### src/rtl/riscv_pkg.sv
// Shared constants, slot types and decode helpers for the data-memory pipeline.
package riscv_pkg;

   localparam int unsigned DATA_W = 32;
   localparam int unsigned STRB_W = DATA_W / 8;

   localparam logic [2:0] LOAD_NONE = 3'b000;
   localparam logic [2:0] LOAD_LB   = 3'b001;
   localparam logic [2:0] LOAD_LH   = 3'b010;
   localparam logic [2:0] LOAD_LW   = 3'b011;
   localparam logic [2:0] LOAD_LBU  = 3'b100;
   localparam logic [2:0] LOAD_LHU  = 3'b101;

   localparam logic [1:0] STORE_NONE = 2'b00;
   localparam logic [1:0] STORE_SB   = 2'b01;
   localparam logic [1:0] STORE_SH   = 2'b10;
   localparam logic [1:0] STORE_SW   = 2'b11;

   // DM1 carries the store fields because requests only issue from DM1.
   typedef struct packed {
      logic [4:0]        rd;
      logic              we;
      logic [DATA_W-1:0] alu;
      logic [2:0]        load;
      logic [1:0]        store;
      logic [DATA_W-1:0] store_data;
      logic              wb_sel;
      logic [1:0]        offset;
   } dm1_slot_t;

   typedef struct packed {
      logic [4:0]        rd;
      logic              we;
      logic [DATA_W-1:0] alu;
      logic [2:0]        load;
      logic              wb_sel;
      logic [1:0]        offset;
   } dm_slot_t;

   // Codes 110/111 decode as no load.
   function automatic logic is_load(input logic [2:0] code);
      return (code != LOAD_NONE) && (code <= LOAD_LHU);
   endfunction

   function automatic logic is_mem_op(input logic [2:0] load, input logic [1:0] store);
      return is_load(load) || (store != STORE_NONE);
   endfunction

endpackage

### src/rtl/load_store_align.sv
// Combinational store strobe/data replication and load byte/half extract with extension.
module load_store_align
   import riscv_pkg::*;
(
   input  logic [1:0]        i_store_code,
   input  logic [1:0]        i_store_offset,
   input  logic [DATA_W-1:0] i_store_data,
   output logic [STRB_W-1:0] o_write_strobe,
   output logic [DATA_W-1:0] o_write_data,
   input  logic [2:0]        i_load_code,
   input  logic [1:0]        i_load_offset,
   input  logic [DATA_W-1:0] i_read_data,
   output logic [DATA_W-1:0] o_load_data
);

   logic [7:0]  w_byte;
   logic [15:0] w_half;

   always_comb begin
      o_write_strobe = '0;
      o_write_data   = i_store_data;
      case (i_store_code)
         STORE_SB: begin
            o_write_strobe = STRB_W'(1) << i_store_offset;
            o_write_data   = {4{i_store_data[7:0]}};
         end
         STORE_SH: begin
            o_write_strobe = i_store_offset[1] ? 4'b1100 : 4'b0011;
            o_write_data   = {2{i_store_data[15:0]}};
         end
         STORE_SW: o_write_strobe = 4'b1111;
         default:  ;
      endcase
   end

   always_comb begin
      w_byte = 8'h00;
      unique case (i_load_offset)
         2'd0: w_byte = i_read_data[7:0];
         2'd1: w_byte = i_read_data[15:8];
         2'd2: w_byte = i_read_data[23:16];
         2'd3: w_byte = i_read_data[31:24];
      endcase
      w_half = i_load_offset[1] ? i_read_data[31:16] : i_read_data[15:0];

      o_load_data = i_read_data;
      case (i_load_code)
         LOAD_LB:  o_load_data = {{24{w_byte[7]}}, w_byte};
         LOAD_LH:  o_load_data = {{16{w_half[15]}}, w_half};
         LOAD_LBU: o_load_data = {24'h000000, w_byte};
         LOAD_LHU: o_load_data = {16'h0000, w_half};
         default:  ;
      endcase
   end

endmodule

### src/rtl/data_memory_stage.sv
// DM1/DM2/DM3 data-memory pipeline with cache request issue, load alignment,
// forwarding taps and the write-back register.
module data_memory_stage
   import riscv_pkg::*;
#(
   parameter logic HIGH = 1'b1,
   parameter logic LOW  = 1'b0
) (
   input  logic              CLK,
   input  logic              RST_N,
   input  logic              STALL_DATA_MEMORY_STAGE,
   input  logic [4:0]        RD_ADDRESS_IN,
   input  logic [DATA_W-1:0] ALU_OUT_IN,
   input  logic [2:0]        DATA_CACHE_LOAD_IN,
   input  logic [1:0]        DATA_CACHE_STORE_IN,
   input  logic [DATA_W-1:0] DATA_CACHE_STORE_DATA_IN,
   input  logic              WRITE_BACK_MUX_SELECT_IN,
   input  logic              RD_WRITE_ENABLE_IN,
   output logic              CACHE_REQ_VALID,
   input  logic              CACHE_REQ_READY,
   output logic [DATA_W-1:0] CACHE_REQ_ADDRESS,
   output logic [STRB_W-1:0] CACHE_REQ_WRITE_STROBE,
   output logic [DATA_W-1:0] CACHE_REQ_WRITE_DATA,
   input  logic              CACHE_RD_VALID,
   input  logic [DATA_W-1:0] CACHE_RD_DATA,
   output logic              STALL_REQUEST,
   output logic [DATA_W-1:0] RD_DATA_DM1,
   output logic [DATA_W-1:0] RD_DATA_DM2,
   output logic [DATA_W-1:0] RD_DATA_DM3,
   output logic [14:0]       FWD_RD_ADDRESS,
   output logic [2:0]        FWD_RD_WRITE_ENABLE,
   output logic [4:0]        RD_ADDRESS_OUT,
   output logic [DATA_W-1:0] RD_DATA_OUT,
   output logic              RD_WRITE_ENABLE_OUT
);

   dm1_slot_t         r_dm1;
   dm_slot_t          r_dm2;
   dm_slot_t          r_dm3;
   logic              r_issued;
   logic [4:0]        r_rd_address_out;
   logic [DATA_W-1:0] r_rd_data_out;
   logic              r_rd_write_enable_out;

   dm1_slot_t         w_ex_slot;
   logic              w_dm1_mem_op;
   logic              w_dm3_load;
   logic              w_handshake;
   logic              w_advance;
   logic [DATA_W-1:0] w_load_data;

   always_comb begin
      w_ex_slot            = '0;
      w_ex_slot.rd         = RD_ADDRESS_IN;
      w_ex_slot.we         = RD_WRITE_ENABLE_IN;
      w_ex_slot.alu        = ALU_OUT_IN;
      w_ex_slot.load       = DATA_CACHE_LOAD_IN;
      w_ex_slot.store      = DATA_CACHE_STORE_IN;
      w_ex_slot.store_data = DATA_CACHE_STORE_DATA_IN;
      w_ex_slot.wb_sel     = WRITE_BACK_MUX_SELECT_IN;
      w_ex_slot.offset     = ALU_OUT_IN[1:0];
   end

   load_store_align u_align (
      .i_store_code   (r_dm1.store),
      .i_store_offset (r_dm1.offset),
      .i_store_data   (r_dm1.store_data),
      .o_write_strobe (CACHE_REQ_WRITE_STROBE),
      .o_write_data   (CACHE_REQ_WRITE_DATA),
      .i_load_code    (r_dm3.load),
      .i_load_offset  (r_dm3.offset),
      .i_read_data    (CACHE_RD_DATA),
      .o_load_data    (w_load_data)
   );

   assign w_dm1_mem_op      = is_mem_op(r_dm1.load, r_dm1.store);
   assign w_dm3_load        = is_load(r_dm3.load) & r_dm3.wb_sel;
   assign CACHE_REQ_VALID   = w_dm1_mem_op & ~r_issued;
   assign CACHE_REQ_ADDRESS = {r_dm1.alu[DATA_W-1:2], 2'b00};
   assign w_handshake       = CACHE_REQ_VALID & CACHE_REQ_READY;

   assign STALL_REQUEST = (CACHE_REQ_VALID & ~CACHE_REQ_READY) | (w_dm3_load & ~CACHE_RD_VALID);
   assign w_advance     = ~STALL_REQUEST & ~STALL_DATA_MEMORY_STAGE;

   assign RD_DATA_DM1         = r_dm1.alu;
   assign RD_DATA_DM2         = r_dm2.alu;
   assign RD_DATA_DM3         = w_dm3_load ? w_load_data : r_dm3.alu;
   assign FWD_RD_ADDRESS      = {r_dm3.rd, r_dm2.rd, r_dm1.rd};
   assign FWD_RD_WRITE_ENABLE = {r_dm3.we, r_dm2.we, r_dm1.we};

   assign RD_ADDRESS_OUT      = r_rd_address_out;
   assign RD_DATA_OUT         = r_rd_data_out;
   assign RD_WRITE_ENABLE_OUT = r_rd_write_enable_out;

   always_ff @(posedge CLK or negedge RST_N) begin
      if (!RST_N) begin
         r_dm1                 <= '0;
         r_dm2                 <= '0;
         r_dm3                 <= '0;
         r_issued              <= LOW;
         r_rd_address_out      <= '0;
         r_rd_data_out         <= '0;
         r_rd_write_enable_out <= LOW;
      end else if (w_advance) begin
         r_rd_address_out      <= r_dm3.rd;
         r_rd_data_out         <= RD_DATA_DM3;
         r_rd_write_enable_out <= r_dm3.we;
         r_dm3                 <= r_dm2;
         r_dm2                 <= '{rd: r_dm1.rd, we: r_dm1.we, alu: r_dm1.alu, load: r_dm1.load,
                                    wb_sel: r_dm1.wb_sel, offset: r_dm1.offset};
         r_dm1                 <= w_ex_slot;
         r_issued              <= LOW;
      end else if (w_handshake) begin
         // Request accepted while frozen: remember it so it is not re-issued.
         r_issued <= HIGH;
      end
   end

endmodule
### config.mk
export PLATFORM = asap7
export DESIGN_NAME = data_memory_stage
export DESIGN_NICKNAME = d
export VERILOG_FILES = /design/src/rtl/riscv_pkg.sv /design/src/rtl/load_store_align.sv /design/src/rtl/data_memory_stage.sv
export SDC_FILE = /design/constraint.sdc
export NUM_CORES = 1
export LEC_CHECK = 0
export ABC_CLOCK_PERIOD_IN_PS = 240
export BUFFER_PORTS_ARGS = -buffer_cell BUFx2_ASAP7_75t_R
export CORE_MARGIN = 0.75
export CORE_UTILIZATION = 30
export CORNER = BC
export CTS_CLUSTER_SIZE = 28
export DETAILED_ROUTE_END_ITERATION = 8
export GPL_TIMING_DRIVEN = 0
export PLACE_DENSITY = 0.6
export SLEW_MARGIN = 0
export SYNTH_ARGS = -nofsm -noshare
export SYNTH_HDL_FRONTEND = slang
export SYNTH_SLANG_ARGS = --single-unit
### constraint.sdc
# times in ps, capacitances in fF
create_clock -name CLK -period 240 [get_ports CLK]
set_input_delay 36 -clock CLK [delete_from_list [all_inputs] [get_ports CLK]]
set_output_delay 36 -clock CLK [all_outputs]
set_load 5 [all_outputs]
# After elaboration in Yosys (flattened, before gate mapping)
# Index checks and enable logic that the tools add are counted.
# word_totals
reg_bits	205
in_bits	113
out_inout_bits	222
word_cells	66
# op_classes
order_cmp	2
eq_ne	10
n_shift	1
mux	9
bitwise_logic	12
reduce_logical	8
# op_table
cell	count
one-hot mux 32 bit (4 select lines)	1
one-hot mux 32 bit (2 select lines)	1
two-way mux 32 bit	1
one-hot mux 8 bit (4 select lines)	1
two-way mux 16 bit	1
one-hot mux 4 bit (3 select lines)	1
== test 2 bit, second input constant	4
bitwise AND 1 bit	6
== test 3 bit, second input constant	2
<= comparator 3 bit, second input constant	2
nonzero test 3 bit	2
NOT 1 bit	5
== test 2 x 1 -> 1 bit, second input constant	2
two-way mux 4 bit	1
nonzero test 2 bit	2
left shift 1 x 2 -> 4 bit, first input constant	1
== test 3 x 1 -> 1 bit, second input constant	1
== test 3 x 2 -> 1 bit, second input constant	1
logical AND 1 bit	2
logical NOT 2 bit	1
two-way mux 1 bit	2
logical OR 1 bit	1
bitwise OR 1 bit	1

# Depth between registers and ports, before layout
# Gate-level depths: netlist (run 1).
# depth
ltp_word	9
depth_mapped	9
mapped_depth_nobuf	5

# Modules after synthesis
# From an unflattened synthesis (run 1), not the netlist that was laid out.
# hier_totals
hier_cells	1423
area_unflattened_um2	183.344
# by_module_without_submodules
mod	instances	cells_per_inst	area_each_um2	seq_area_each_um2
data_memory_stage	1	1149	155.087	75.437
load_store_align	1	274	28.256	0.000

# Worst setup path before layout (run 1)
# Ideal clock, no wire load.
# synth_path
kind	register to output
startpoint	register r_dm3[3] (netlist bit)
endpoint	output port RD_DATA_DM3[10]
arrival_time_ps	193.2
required_ps	204.0
slack_ps	10.8
stages_incl_launch_ff	7
n_path_buf	2
path_cell_list	DFFASRHQNx1 > BUFx2 > BUFx2 > AO32x1 > AO222x2 > OR3x1 > OA21x2
# synth_via
elab_chain_len	4
word_cells_on_any_way	10
cone_classes	order compare: 1; eq/ne: 4; mux: 2; bitwise: 1; reduce/logical: 2
# synth_lines
element	line	rtl
start: declaration	data_memory_stage.sv:39	dm_slot_t r_dm3;
start signal: assignment	data_memory_stage.sv:108	r_dm3 <= r_dm2;
<= comparator 3 bit / nonzero test 3 bit (equally long branches)	riscv_pkg.sv:42	return (code != LOAD_NONE) && (code <= LOAD_LHU);
logical AND 1 bit	riscv_pkg.sv:42	
bitwise AND 1 bit	data_memory_stage.sv:77	assign w_dm3_load = is_load(r_dm3.load) & r_dm3.wb_sel;
two-way mux 32 bit (*)	data_memory_stage.sv:87	assign RD_DATA_DM3 = w_dm3_load ? w_load_data : r_dm3.alu;
end: declaration	data_memory_stage.sv:29	output logic [DATA_W-1:0] RD_DATA_DM3,
# Every way passes the cells marked *; elsewhere a longest branch is shown, timed or not.

==> results.txt, run 1 <==
----------------------------------------------------
[Drt]
  Total DRC errors in the routed layout ... 0
  Post-route antenna net violation count ... 0
  Post-detailed-routing wire length ... 5230 um
  Total number of vias ... 14,158
  Detailed-routing iteration count for the pre-antenna-repair pass ... 4
  Average detailed-routed wire length per instance ... 2.41 um
  DR iter-0 viols ... 303
  Number of vias per cell after detailed routing ... 6.53

[Setup path]
  Type of the worst setup path ... reg2out
  Required time at the worst-slack endpoint ... 204 ps
  Critical path arrival ... 278 ps
  Startpoint type of the worst setup path ... flip-flop
  Critical path endpoint category ... output pin
  Worst Path Max Fanout ... 6

[Synthesis]
  Share of the yosys chip area belonging to registers ... 44.6%
  Area of the mapped netlist ... 169 um2
  Top-count cell post-synth ... DFFASRHQNx1_ASAP7_75t_R
  Mean cell area of the mapped netlist ... 0.135 um2
  Most instantiated cells after synthesis ... DFFASRHQNx1_ASAP7_75t_R (199), BUFx2_ASAP7_75t_R (171), INVx1_ASAP7_75t_R (158)
  Cell types with the largest area share after synthesis ... DFFASRHQNx1_ASAP7_75t_R (45%), OA21x2_ASAP7_75t_R (7.5%), BUFx2_ASAP7_75t_R (7.4%)
  Yosys top cell area share ... 44.6%
  Warnings from Yosys ... 1
  Primary flip-flop cell chosen by synthesis mapping ... DFFASRHQNx1_ASAP7_75t_R
  Number of flip-flops and latches in the synthesized netlist ... 199
  Post-Syn Instances ... 1,253
  Biggest area consumer among synthesized cells ... DFFASRHQNx1_ASAP7_75t_R
  Unique cell type count in the Yosys netlist ... 35
  Synth async-reset ratio ... 100%

[STA]
  Setup violations, final ... 241
  Highest Clock Rate ... 3.19 GHz
  Worst max-slew margin expressed relative to the limit ... 47.1%
  Actual transition at the worst max-transition pin ... 169 ps
  Hold Worst Slack ... 4.48 ps
  Minimum period implied by the final worst setup slack ... 314 ps
  Worst setup slack after layout ... -73.6 ps
  Period utilisation layout ... 131%
  Setup clock skew after layout ... 9.54 ps
  Final count of hold timing violations ... 0
  Setup repair after global routing missed its margin ... true
  Max Transition Viols Final ... 0

[Power]
  Standby leakage power ... 137 nW
  Power per standard cell area ... 51,100 nW/um2
  Worst IR Drop VDD ... 10,000 uV

[Floorplan]
  Placeable Area ... 557 um2
  Effective utilization at floorplan ... 30.4%
  Total die area ... 637 um2
  I/O pin count ... 335
  Height of the die ... 25.2 um
  Std-Cell Rows ... 87
  Width of the die ... 25.2 um

[Final layout]
  Reg area ... 75.4 um2
  Layout Area Growth over Synthesis ... 45.3%
  Area used by multi-input combinational logic ... 72.4 um2
  Filler cells ... 2,716
  Share of final-layout standard cells stronger than drive strength 1 ... 55.7%
  Net total in the final layout ... 2,095
  Diode insertion count for antenna repair ... 0

[CTS]
  Clock tree sinks ... 199
  Clock buffers created by TritonCTS ... 17
  Longest Clk Path Bufs ... 2
  Clock slew at the register clock pins of the worst setup and hold paths ... 12 ps
  Worst skew pair latency ... 66 ps
  Clock tree from TritonCTS ... built
  Clock Root Buffer ... BUFx8_ASAP7_75t_R
  Clock H-tree levels ... 4

[Hold path]
  Tightest Hold Check Type ... in2reg

[Global routing]
  Wire length of the first global-routing pass ... 7380 um
  Number of global-route vias before repair ... 12,987
  Largest net degree at the start of global routing ... 74
  Aggregate global routing overflow ... 0
  Total global routing track utilization ... 9.49%

[Placement]
  Total of buffers placed on input and output ports ... 332
  Post-placement setup slack ... -28.7 ps
  Dpl hpwl ... 3780 um
  Routability-driven placement congestion ratio ... 0.583

[Status]
  Failing checks ... setup timing
  Run status ... finished with violations

[Flow run]
  Number of maximum-capacitance violations ... 0

----------------------------------------------------
-- flip-flops by register name, summed over array words and instances (netlist names) --
| register | cells |
|---|---|
| RD_DATA_OUT | 32 |
| RD_WRITE_ENABLE_OUT | 1 |
| RD_DATA_DM1 | 32 |
| r_issued | 1 |
| r_dm3 | 36 |
| FWD_RD_WRITE_ENABLE | 3 |
| r_dm2 | 4 |
| r_dm1 | 38 |
| RD_DATA_DM2 | 32 |
| RD_ADDRESS_OUT | 5 |
| FWD_RD_ADDRESS | 15 |
-- per-layer routing --
metal	GRT usage (%)	wire, um	vias to the layer above
M1	-	-	5178
M5	3.27	250	2
M4	3.05	495	254
M3	18.0	2440	975
M7	0	0	-
M6	0	0	0
M2	22.2	2050	7749
-- path summary, 6_finish.rpt --
| check | from | endpoint | slack (ps) | cells past startpoint |
|---|---|---|---|---|
| worst max register to register | r_dm3[3] | RD_DATA_OUT[1] | -32 | 11 |
| worst max-delay path | r_dm3[7] | RD_DATA_DM3[14] | -74 | 8 |
| max in group asynchronous | RST_N | RD_DATA_DM1[31] | 117 | 3 |
| worst min-delay path | CACHE_REQ_READY | r_issued | 4 | 4 |
| min in group asynchronous | RST_N | RD_DATA_DM1[16] | 5 | 2 |
| worst min register to register | r_dm2[3] | r_dm2[3] | 41 | 1 |
-- worst max-delay path, cell delays in order (launching register included) --
cell and delay, ps:
DFFASRHQNx1_ASAP7_75t_R 52, BUFx6f_ASAP7_75t_R 20, AND2x4_ASAP7_75t_R 15, AO211x2_ASAP7_75t_R 18, AND5x2_ASAP7_75t_R 29, BUFx6f_ASAP7_75t_R 19, OR3x1_ASAP7_75t_R 28, OA21x2_ASAP7_75t_R 18
BUFx6f_ASAP7_75t_R 14
-- logic make-up (layout without fill, tap and decap cells) --
family          Yosys count  count (layout)  synth area share (%)
buf+inv                 360             902                  13.9
simple gates            314             314                  16.4
xor+xnor                  4               4                 0.379
flops                   199             199                  44.6
compound gates          374             374                  24.6
other cells               2             201                0.0517
-- cells in the final DEF, fill, tap and decap left out, types with 52 or more instances in the layout --
cell type and instances:
INVx1_ASAP7_75t_R 153, BUFx6f_ASAP7_75t_R 99, OA21x2_ASAP7_75t_R 124, NAND2x1_ASAP7_75t_R 111, BUFx2_ASAP7_75t_R 509, DFFASRHQNx1_ASAP7_75t_R 199, TIEHIx1_ASAP7_75t_R 199, AND2x2_ASAP7_75t_R 106
AO21x1_ASAP7_75t_R 134, BUFx3_ASAP7_75t_R 52
-- power breakdown --
part	internal, W	switching, W
clock	0.000741	0.000578
sequential	0.00221	0.000438
combinational	0.00430	0.00429
-- per-stage QoR --
| step | utilization, % | total power [W] | cells | TNS, ps | instance area, um2 |
|---|---|---|---|---|---|
| floorplan | - | 0.00803 | 1452 | 0 | 178 |
| global placement | 37.2 | 0.00968 | 1958 | -9609 | 207 |
| detailed placement | 37.3 | 0.00970 | 1960 | -222 | 208 |
| CTS | 42.6 | 0.0121 | 2134 | -3147 | 237 |
| global route | 44.1 | 0.0129 | 2168 | -6899 | 246 |
| finish | 44.1 | 0.0126 | 2168 | -4743 | 246 |
-- cell type report --
type,count,area share (%)
Multi-Input combinational cell,692,29.4
Clock buffer,20,2.38
Tap cell,174,2.06
Clock inverter,11,1.02
Sequential cell,199,30.7
Buffer,197,8.62
Timing Repair Buffer,515,19.3
Inverter,158,2.89
Tie cell,201,3.58
Timing Repair inverter,1,0.0415
-- repair_timing --
item,in CTS,in global routing
setup endpoints to repair,91,253
resized for setup,299,122
setup buffers,36,20
pin swaps,30,30
hold buffers,98,0
endpoints found under the hold margin,119,0
gates cloned,11,19
No activity file was read; power rests on OpenSTA's default activity.
==> inputs of run 2 (changes only) <==
TNS_END_PERCENT = 50   (was not set)
==> run 2 against run 1 <==
The run still ends with setup timing unresolved. Utilization decreased by 0.34 points. Clock skew is 0.12 ps higher. Cell count hardly changed. Die area unchanged. Final area down 0.77%. Sequential power is essentially flat. Critical path depth did not move. Count of clock-buffer cells in the layout unchanged. Register-to-register slack improved by 16 ps. Worst setup slack got worse by 0.63 ps. Total power decreased by 0.71%. Critical endpoint unchanged. Largest power group unchanged.
==> results.txt, run 2 (synthesis gave the netlist of run 1 again) <==
----------------------------------------------------
[CTS]
  Longest Clk Path Bufs ... 2 (unchanged)
  Clock tree sinks ... 199 (unchanged)
  Clock slew at the register clock pins of the worst setup and hold paths ... 12 ps (about the same)
  Clock H-tree levels ... 4 (unchanged)
  Worst skew pair latency ... 66 ps (about the same)
  Clock buffers created by TritonCTS ... 17 (unchanged)
  Clock tree from TritonCTS ... built
  Clock Root Buffer ... BUFx8_ASAP7_75t_R

[STA]
  Minimum period implied by the final worst setup slack ... 314 ps (+0.632 ps)
  Setup repair after global routing missed its margin ... true
  Max Transition Viols Final ... 0 (unchanged)
  Final total negative setup slack ... -3646 ps (+1097 ps)
  Highest Clock Rate ... 3.18 GHz (-0.20%)
  Setup clock skew after layout ... 9.66 ps (+0.120 ps)
  Setup violations, final ... 230 (-4.6%)
  Final count of hold timing violations ... 0 (unchanged)
  Period utilisation layout ... 131% (+0.26 points)
  Actual transition at the worst max-transition pin ... 134 ps (-34.8 ps)
  Worst max-slew margin expressed relative to the limit ... 58.0% (+11 points)
  Worst setup slack after layout ... -74.3 ps (-0.632 ps)

[Final layout]
  Top library cells by usage in the layout, fill and taps aside ... BUFx2_ASAP7_75t_R (510), DFFASRHQNx1_ASAP7_75t_R (199), TIEHIx1_ASAP7_75t_R (199)
  Largest register FFs ... 38 (unchanged)
  Diode insertion count for antenna repair ... 0 (unchanged)
  Net total in the final layout ... 2,093 (-0.095%)
  Final non-filler cell total ... 2,166 (-0.092%)
  Leading cell type in the layout, fill and taps excluded ... BUFx2_ASAP7_75t_R
  Largest register by flop count ... r_dm1
  Top Registers ... r_dm1 (38), r_dm3 (36)
  Share of final-layout standard cells stronger than drive strength 1 ... 55.5% (-0.20 points)
  Layout Area Growth over Synthesis ... 44.2%

[Global routing]
  Total global routing track utilization ... 9.32% (-0.17 points)
  Largest net degree at the start of global routing ... 74 (unchanged)
  Wire length of the first global-routing pass ... 7260 um (-1.6%)
  Aggregate global routing overflow ... 0 (unchanged)
  Number of global-route vias before repair ... 12,858 (-0.99%)

[Setup path]
  Type of the worst setup path ... reg2out
  Critical path endpoint category ... output pin
  Required time at the worst-slack endpoint ... 204 ps (about the same)
  Worst Path Max Fanout ... 6 (unchanged)
  Critical path arrival ... 278 ps (about the same)
  Library cell contributing the largest single delay on the critical path ... DFFASRHQNx1_ASAP7_75t_R
  Worst path max stage delay ... 52 ps (about the same)
  Most prevalent standard cell on the critical path ... BUFx6f_ASAP7_75t_R
  Startpoint type of the worst setup path ... flip-flop
  Cells along the critical path ... BUFx6f > AND2x4 > AO211x2 > AND5x2 > BUFx6f > OR3x1 > OA21x2 > BUFx6f

[Hold path]
  Tightest Hold Check Type ... in2reg

[Placement]
  Total of buffers placed on input and output ports ... 332 (unchanged)
  Routability-driven placement congestion ratio ... 0.583 (unchanged)
  Cells after DPL ... 1,960 (unchanged)
  Dpl hpwl ... 3780 um (unchanged)
  Post-placement setup slack ... -28.7 ps (unchanged)

[Floorplan]
  Height of the die ... 25.2 um (unchanged)
  Placeable Area ... 557 um2 (unchanged)
  Total die area ... 637 um2 (unchanged)
  Width of the die ... 25.2 um (unchanged)
  Std-Cell Rows ... 87 (unchanged)
  Effective utilization at floorplan ... 30.4% (unchanged)
  I/O pin count ... 335 (unchanged)

[Drt]
  Post-detailed-routing wire length ... 5160 um (-1.5%)
  Detailed-routing iteration count for the pre-antenna-repair pass ... 3 (-1)
  DR WL M4 ... 467 um (-5.7%)
  Total DRC errors in the routed layout ... 0 (unchanged)
  Post-route antenna net violation count ... 0 (unchanged)
  M2 WL ... 2070 um (+0.88%)
  DR iter-0 viols ... 295 (-2.6%)
  Length of routed M3 wiring ... 2370 um (-2.8%)
  Average detailed-routed wire length per instance ... 2.38 um (-1.4%)
  Number of vias per cell after detailed routing ... 6.52 (-0.15%)
  Total number of vias ... 14,124 (-0.24%)

[Power]
  Worst IR Drop VDD ... 10,700 uV (+6.7%)
  Psw ... 0.00528 W (-0.62%)
  Combinational share of power ... 68.2% (-0.2 points)
  Total Power ... 0.0125 W (-0.71%)
  Clock power frac ... 10.6% (about the same)
  Power per standard cell area ... 51,100 nW/um2 (about the same)
  Cell internal pwr ... 0.00719 W (-0.77%)
  Flop pwr share ... 21.2% (about the same)
  Standby leakage power ... 135 nW (-1.6%)
  Net switching share of the total power ... 42.3% (about the same)

[Status]
  Failing checks ... setup timing
  Run status ... finished with violations

[Flow run]
  Number of maximum-capacitance violations ... 0 (unchanged)

----------------------------------------------------
[run 2: cell types whose count changed in the layout (fill, tap and decap cells not counted), sizes merged]
cell | before | now
BUF | 732 | 730
[run 2: layer usage]
metal | track usage, % | vias to the layer above
M7 | 0 | -
M6 | 0 | 0
M5 | 3.23 | 2
M4 | 2.95 | 261
M3 | 17.6 | 943
M2 | 22.0 | 7744
M1 | - | 5174
[run 2: per-stage QoR]
stage | util (%) | hold slack (ps) | instance area, um2
2_1_floorplan | - | 19.1 | 178
5_1_grt | 43.8 | 1.37 | 244
3_5_place_dp | 37.3 | 41.2 | 208
6_report | 43.8 | 3.97 | 244
4_1_cts | 41.7 | 0.205 | 232
3_3_place_gp | 37.2 | 40.8 | 207
[run 2: worst paths after layout]
check,from,endpoint,slack (ps),cells past startpoint
max in group asynchronous,RST_N,RD_DATA_DM1[31],127,3
hold / removal,CACHE_REQ_READY,r_issued,4,4
hold reg to reg,r_dm2[5],r_dm2[5],41,1
min in group asynchronous,RST_N,RD_DATA_DM1[16],6,2
setup reg to reg,r_dm3[3],RD_DATA_OUT[1],-16,10
setup / recovery,r_dm3[7],RD_DATA_DM3[14],-74,8
[run 2: critical path: cells and delay by family, from the launching register on]
kind            cells  cell delay (ps)
simple gates        3               72
flops               1               52
compound gates      2               35
buf+inv             3               53
[run 2: repair_timing]
item / 4_1_cts / 5_1_grt
setup endpoints to repair: 91 / 255
endpoints found under the hold margin: 119 / 0
pin swaps: 26 / 28
hold buffers: 98 / 0
setup buffers: 25 / 31
gates resized for setup: 233 / 158
cloned: 5 / 21
[run 2: cell type report]
cell class / instances / area (um2)
fillers: 2743 / 313
multi-input cells: 692 / 72.0
clock inverters: 11 / 2.51
plain buffers: 198 / 20.8
clock buffers: 20 / 5.85
well taps: 174 / 5.07
repair inverters: 1 / 0.102
inverters: 158 / 7.10
flip-flops and latches: 199 / 75.4
repair buffers: 512 / 46.3
tie cells: 201 / 8.79
[run 2: power groups by stage]
stage | combinational [W] | clock, W | sequential (W)
final | 0.00851 | 0.00132 | 0.00264
after global placement | 0.00702 | 0 | 0.00266
after global routing | 0.00879 | 0.00138 | 0.00268
after CTS | 0.00790 | 0.00134 | 0.00263
after floorplan | 0.00544 | 0 | 0.00260
after detailed placement | 0.00705 | 0 | 0.00265
==> inputs of run 3 (changes only) <==
ABC_AREA = 1   (was not set)
CELL_PAD_IN_SITES_DETAIL_PLACEMENT = 1   (was not set)
CELL_PAD_IN_SITES_GLOBAL_PLACEMENT = 1   (was not set)
PLACE_DENSITY = 0.7   (was 0.6)
==> run 3 against run 2 <==
The run ends with hold timing, setup timing unresolved. Count of clock-buffer cells in the layout down 2. Sequential share of layout area down 1.1 points. First-iteration DRC count down 44%. Non-clock buffer count up 66. Sequential power about the same. Synthesized area up 0.16%. Die area up 0.16%. Register-to-register slack worse by 23 ps. Worst hold slack worse by 9.0 ps.
==> results.txt, run 3 <==
----------------------------------------------------
[Drt]
  DR iter-0 viols ... 166 (-44%)
  Post-route antenna net violation count ... 0 (unchanged)
  Number of vias per cell after detailed routing ... 6.10 (-6.4%)
  Post-detailed-routing wire length ... 5400 um (+4.8%)
  Total DRC errors in the routed layout ... 0 (unchanged)
  Total number of vias ... 14,060 (-0.45%)
  Detailed-routing iteration count for the pre-antenna-repair pass ... 4 (+1)
  Average detailed-routed wire length per instance ... 2.34 um (-1.5%)

[Final layout]
  Final non-filler cell total ... 2,304 (+6.4%)
  Largest register FFs ... 38 (unchanged)
  Top library cells by usage in the layout, fill and taps aside ... BUFx2_ASAP7_75t_R (570), INVx1_ASAP7_75t_R (221), OAI21x1_ASAP7_75t_R (213)
  Largest register by flop count ... r_dm1
  Leading cell type in the layout, fill and taps excluded ... BUFx2_ASAP7_75t_R
  Diode insertion count for antenna repair ... 0 (unchanged)
  Layout Area Growth over Synthesis ... 49.3%
  Filler cells ... 3,688 (+34%)
  Share of final-layout standard cells stronger than drive strength 1 ... 43.6% (-12 points)
  Final design utilization ... 45.4% (+1.6 points)
  Net total in the final layout ... 2,230 (+6.5%)
  Top Registers ... r_dm1 (38), r_dm3 (36)

[Setup path]
  Critical path arrival ... 261 ps (-17 ps)
  Critical register-to-register path startpoint ... r_dm3[4]
  Required time at the worst-slack endpoint ... 204 ps (about the same)
  End of the worst register-to-register path ... RD_DATA_OUT[15]
  Critical path endpoint category ... output pin
  Worst r2r path cells ... 14 (+4)
  FF-to-FF setup slack ... -39 ps (-23 ps)
  Type of the worst setup path ... reg2out
  Critical path startpoint ... r_dm3[4]
  Destination of the critical timing path ... RD_DATA_DM3[26]
  Worst Path Max Fanout ... 10 (+4)
  Startpoint type of the worst setup path ... flip-flop

[CTS]
  Worst skew pair latency ... 64 ps (-2 ps)
  Clock tree from TritonCTS ... built
  Clock H-tree levels ... 4 (unchanged)
  Clock tree sinks ... 199 (unchanged)
  Longest Clk Path Bufs ... 2 (unchanged)
  Clock slew at the register clock pins of the worst setup and hold paths ... 14 ps (+2 ps)
  Clock buffers created by TritonCTS ... 17 (unchanged)
  Clock Root Buffer ... BUFx8_ASAP7_75t_R

[Global routing]
  Aggregate global routing overflow ... 0 (unchanged)
  Wire length of the first global-routing pass ... 7870 um (+8.4%)
  Number of global-route vias before repair ... 13,771 (+7.1%)
  Largest net degree at the start of global routing ... 71 (-4.1%)
  Total global routing track utilization ... 10.1% (+0.80 points)

[Synthesis]
  Area of the mapped netlist ... 169 um2 (+0.16%)
  Warnings from Yosys ... 1 (unchanged)
  Biggest area consumer among synthesized cells ... DFFASRHQNx1_ASAP7_75t_R
  Yosys top cell area share ... 44.5% (-0.073 points)
  Unique cell type count in the Yosys netlist ... 19 (-46%)
  Number of flip-flops and latches in the synthesized netlist ... 199 (unchanged)
  Primary flip-flop cell chosen by synthesis mapping ... DFFASRHQNx1_ASAP7_75t_R
  Post-Syn Instances ... 1,312 (+4.7%)
  Synth async-reset ratio ... 100% (unchanged)
  Most instantiated cells after synthesis ... NAND2x1_ASAP7_75t_R (240), INVx1_ASAP7_75t_R (234), OAI21x1_ASAP7_75t_R (213)
  Mean cell area of the mapped netlist ... 0.129 um2 (-4.3%)
  Cell types with the largest area share after synthesis ... DFFASRHQNx1_ASAP7_75t_R (45%), OAI21x1_ASAP7_75t_R (15%), NAND2x1_ASAP7_75t_R (12%)
  Top-count cell post-synth ... NAND2x1_ASAP7_75t_R
  Share of the yosys chip area belonging to registers ... 44.5% (-0.073 points)

[Power]
  Net switching share of the total power ... 47.7% (+5.4 points)
  Total Power ... 0.0121 W (-2.7%)
  Worst IR Drop VDD ... 9140 uV (-15%)
  Standby leakage power ... 133 nW (-1.3%)
  Cell internal pwr ... 0.00635 W (-12%)
  Clock power frac ... 10.8% (+0.2 points)
  Combinational share of power ... 67.6% (-0.6 points)
  Psw ... 0.00579 W (+9.7%)
  Flop pwr share ... 21.6% (+0.4 points)
  Power per standard cell area ... 48,000 nW/um2 (-6.2%)

[Placement]
  Total of buffers placed on input and output ports ... 332 (unchanged)
  Cells after DPL ... 2,019 (+3.0%)
  Routability-driven placement congestion ratio ... 0.587 (+0.62%)
  Post-placement setup slack ... -39.1 ps (-10.4 ps)
  Dpl hpwl ... 3930 um (+3.9%)

[Flow run]
  Number of maximum-capacitance violations ... 0 (unchanged)

[STA]
  Worst max-slew margin expressed relative to the limit ... 41.4% (-17 points)
  Max Transition Viols Final ... 0 (unchanged)
  Actual transition at the worst max-transition pin ... 187 ps (+53.1 ps)
  Final count of hold timing violations ... 2 (+2)
  Highest Clock Rate ... 3.36 GHz (+5.7%)
  Hold Worst Slack ... -5.06 ps (-9.04 ps)
  Worst setup slack after layout ... -57.2 ps (+17.0 ps)
  Setup repair after global routing missed its margin ... true
  Setup clock skew after layout ... 7.54 ps (-2.12 ps)
  Minimum period implied by the final worst setup slack ... 297 ps (-17.0 ps)
  Period utilisation layout ... 124% (-7.1 points)
  Setup violations, final ... 260 (+13%)

[Floorplan]
  Effective utilization at floorplan ... 30.4% (+0.050 points)
  Total die area ... 638 um2 (+0.16%)
  I/O pin count ... 335 (unchanged)
  Placeable Area ... 557 um2 (unchanged)
  Std-Cell Rows ... 87 (unchanged)
  Height of the die ... 25.3 um (about the same)
  Width of the die ... 25.3 um (about the same)

[Status]
  Run status ... finished with violations
  Failing checks ... hold timing, setup timing

[Hold path]
  Tightest Hold Check Type ... in2async

----------------------------------------------------
==> run 3: worst min-delay path by stage <==
stage                                from           endpoint  slack, ps  depth (start not counted)
after floorplan                     RST_N  FWD_RD_ADDRESS[0]         19                          0
after global placement          r_dm3[16]          r_dm3[16]         37                          1
after detailed placement        r_dm3[16]          r_dm3[16]         38                          1
after CTS                 CACHE_REQ_READY           r_issued        0.3                          4
after global routing                RST_N          r_dm1[11]         -2                          2
final                               RST_N          r_dm1[19]         -5                          2
==> run 3: final cells by class <==
cell class                      count  area, um2  area share (%)
Sequential cell                   199       75.4            29.8
Clock inverter                     14       2.77            1.10
Timing Repair Buffer              586       50.3            19.9
Inverter                          234       10.5            4.15
Tie cell                          201       8.79            3.48
Tap cell                          174       5.07            2.01
Buffer                            190       21.4            8.48
Multi-Input combinational cell    688       73.1            28.9
Clock buffer                       18       5.54            2.19
==> run 3: power groups by stage <==
stage | Sequential [W] | Clock (W) | Combinational, W
finish | 0.00262 | 0.00132 | 0.00820
global route | 0.00266 | 0.00138 | 0.00853
CTS | 0.00262 | 0.00134 | 0.00779
detailed placement | 0.00263 | 0 | 0.00666
global placement | 0.00263 | 0 | 0.00660
floorplan | 0.00256 | 0 | 0.00506
==> run 3: critical path: stages, from the launching register on <==
cell                     delay [ps]
DFFASRHQNx1_ASAP7_75t_R          46
INVx2_ASAP7_75t_R                12
AO21x1_ASAP7_75t_R               21
INVx1_ASAP7_75t_R                12
NOR2x2_ASAP7_75t_R               19
BUFx4f_ASAP7_75t_R               23
AO21x1_ASAP7_75t_R               21
OAI21x1_ASAP7_75t_R              16
INVx1_ASAP7_75t_R                 8
BUFx3_ASAP7_75t_R                18
==> run 3: per-stage QoR <==
| step | area (um2) | TNS, ps | hold slack, ps |
|---|---|---|---|
| floorplan | 178 | 0 | 19.1 |
| global placement | 208 | -16325 | 37.1 |
| detailed placement | 208 | -6531 | 37.6 |
| CTS | 245 | -4421 | 0.314 |
| global route | 253 | -10256 | -2.00 |
| finish | 253 | -7338 | -5.06 |
==> run 3: what timing repair did <==
| item | in CTS | in global routing |
|---|---|---|
| pin swaps | 35 | 28 |
| setup buffers | 46 | 21 |
| resized for setup | 303 | 98 |
| hold buffers | 154 | 0 |
| hold endpoints to repair | 93 | 0 |
| cloned | 20 | 12 |
| setup endpoints to repair | 260 | 261 |
==> run 3: per-layer routing <==
layer,GRT usage [%],wire [um]
M7,0,2
M6,0,0
M5,3.69,266
M4,3.18,381
M3,20.9,2720
M2,21.7,2030
==> run 3: logic make-up (layout without fill, tap and decap cells) <==
group	count (synthesis)	after routing	share of synthesized area [%]
AOI/OAI and AO/OA	343	343	22.9
other	2	201	0.0516
and+or+nand+nor	344	345	18.2
DFF	199	199	44.5
buffers and inverters	424	1042	14.4
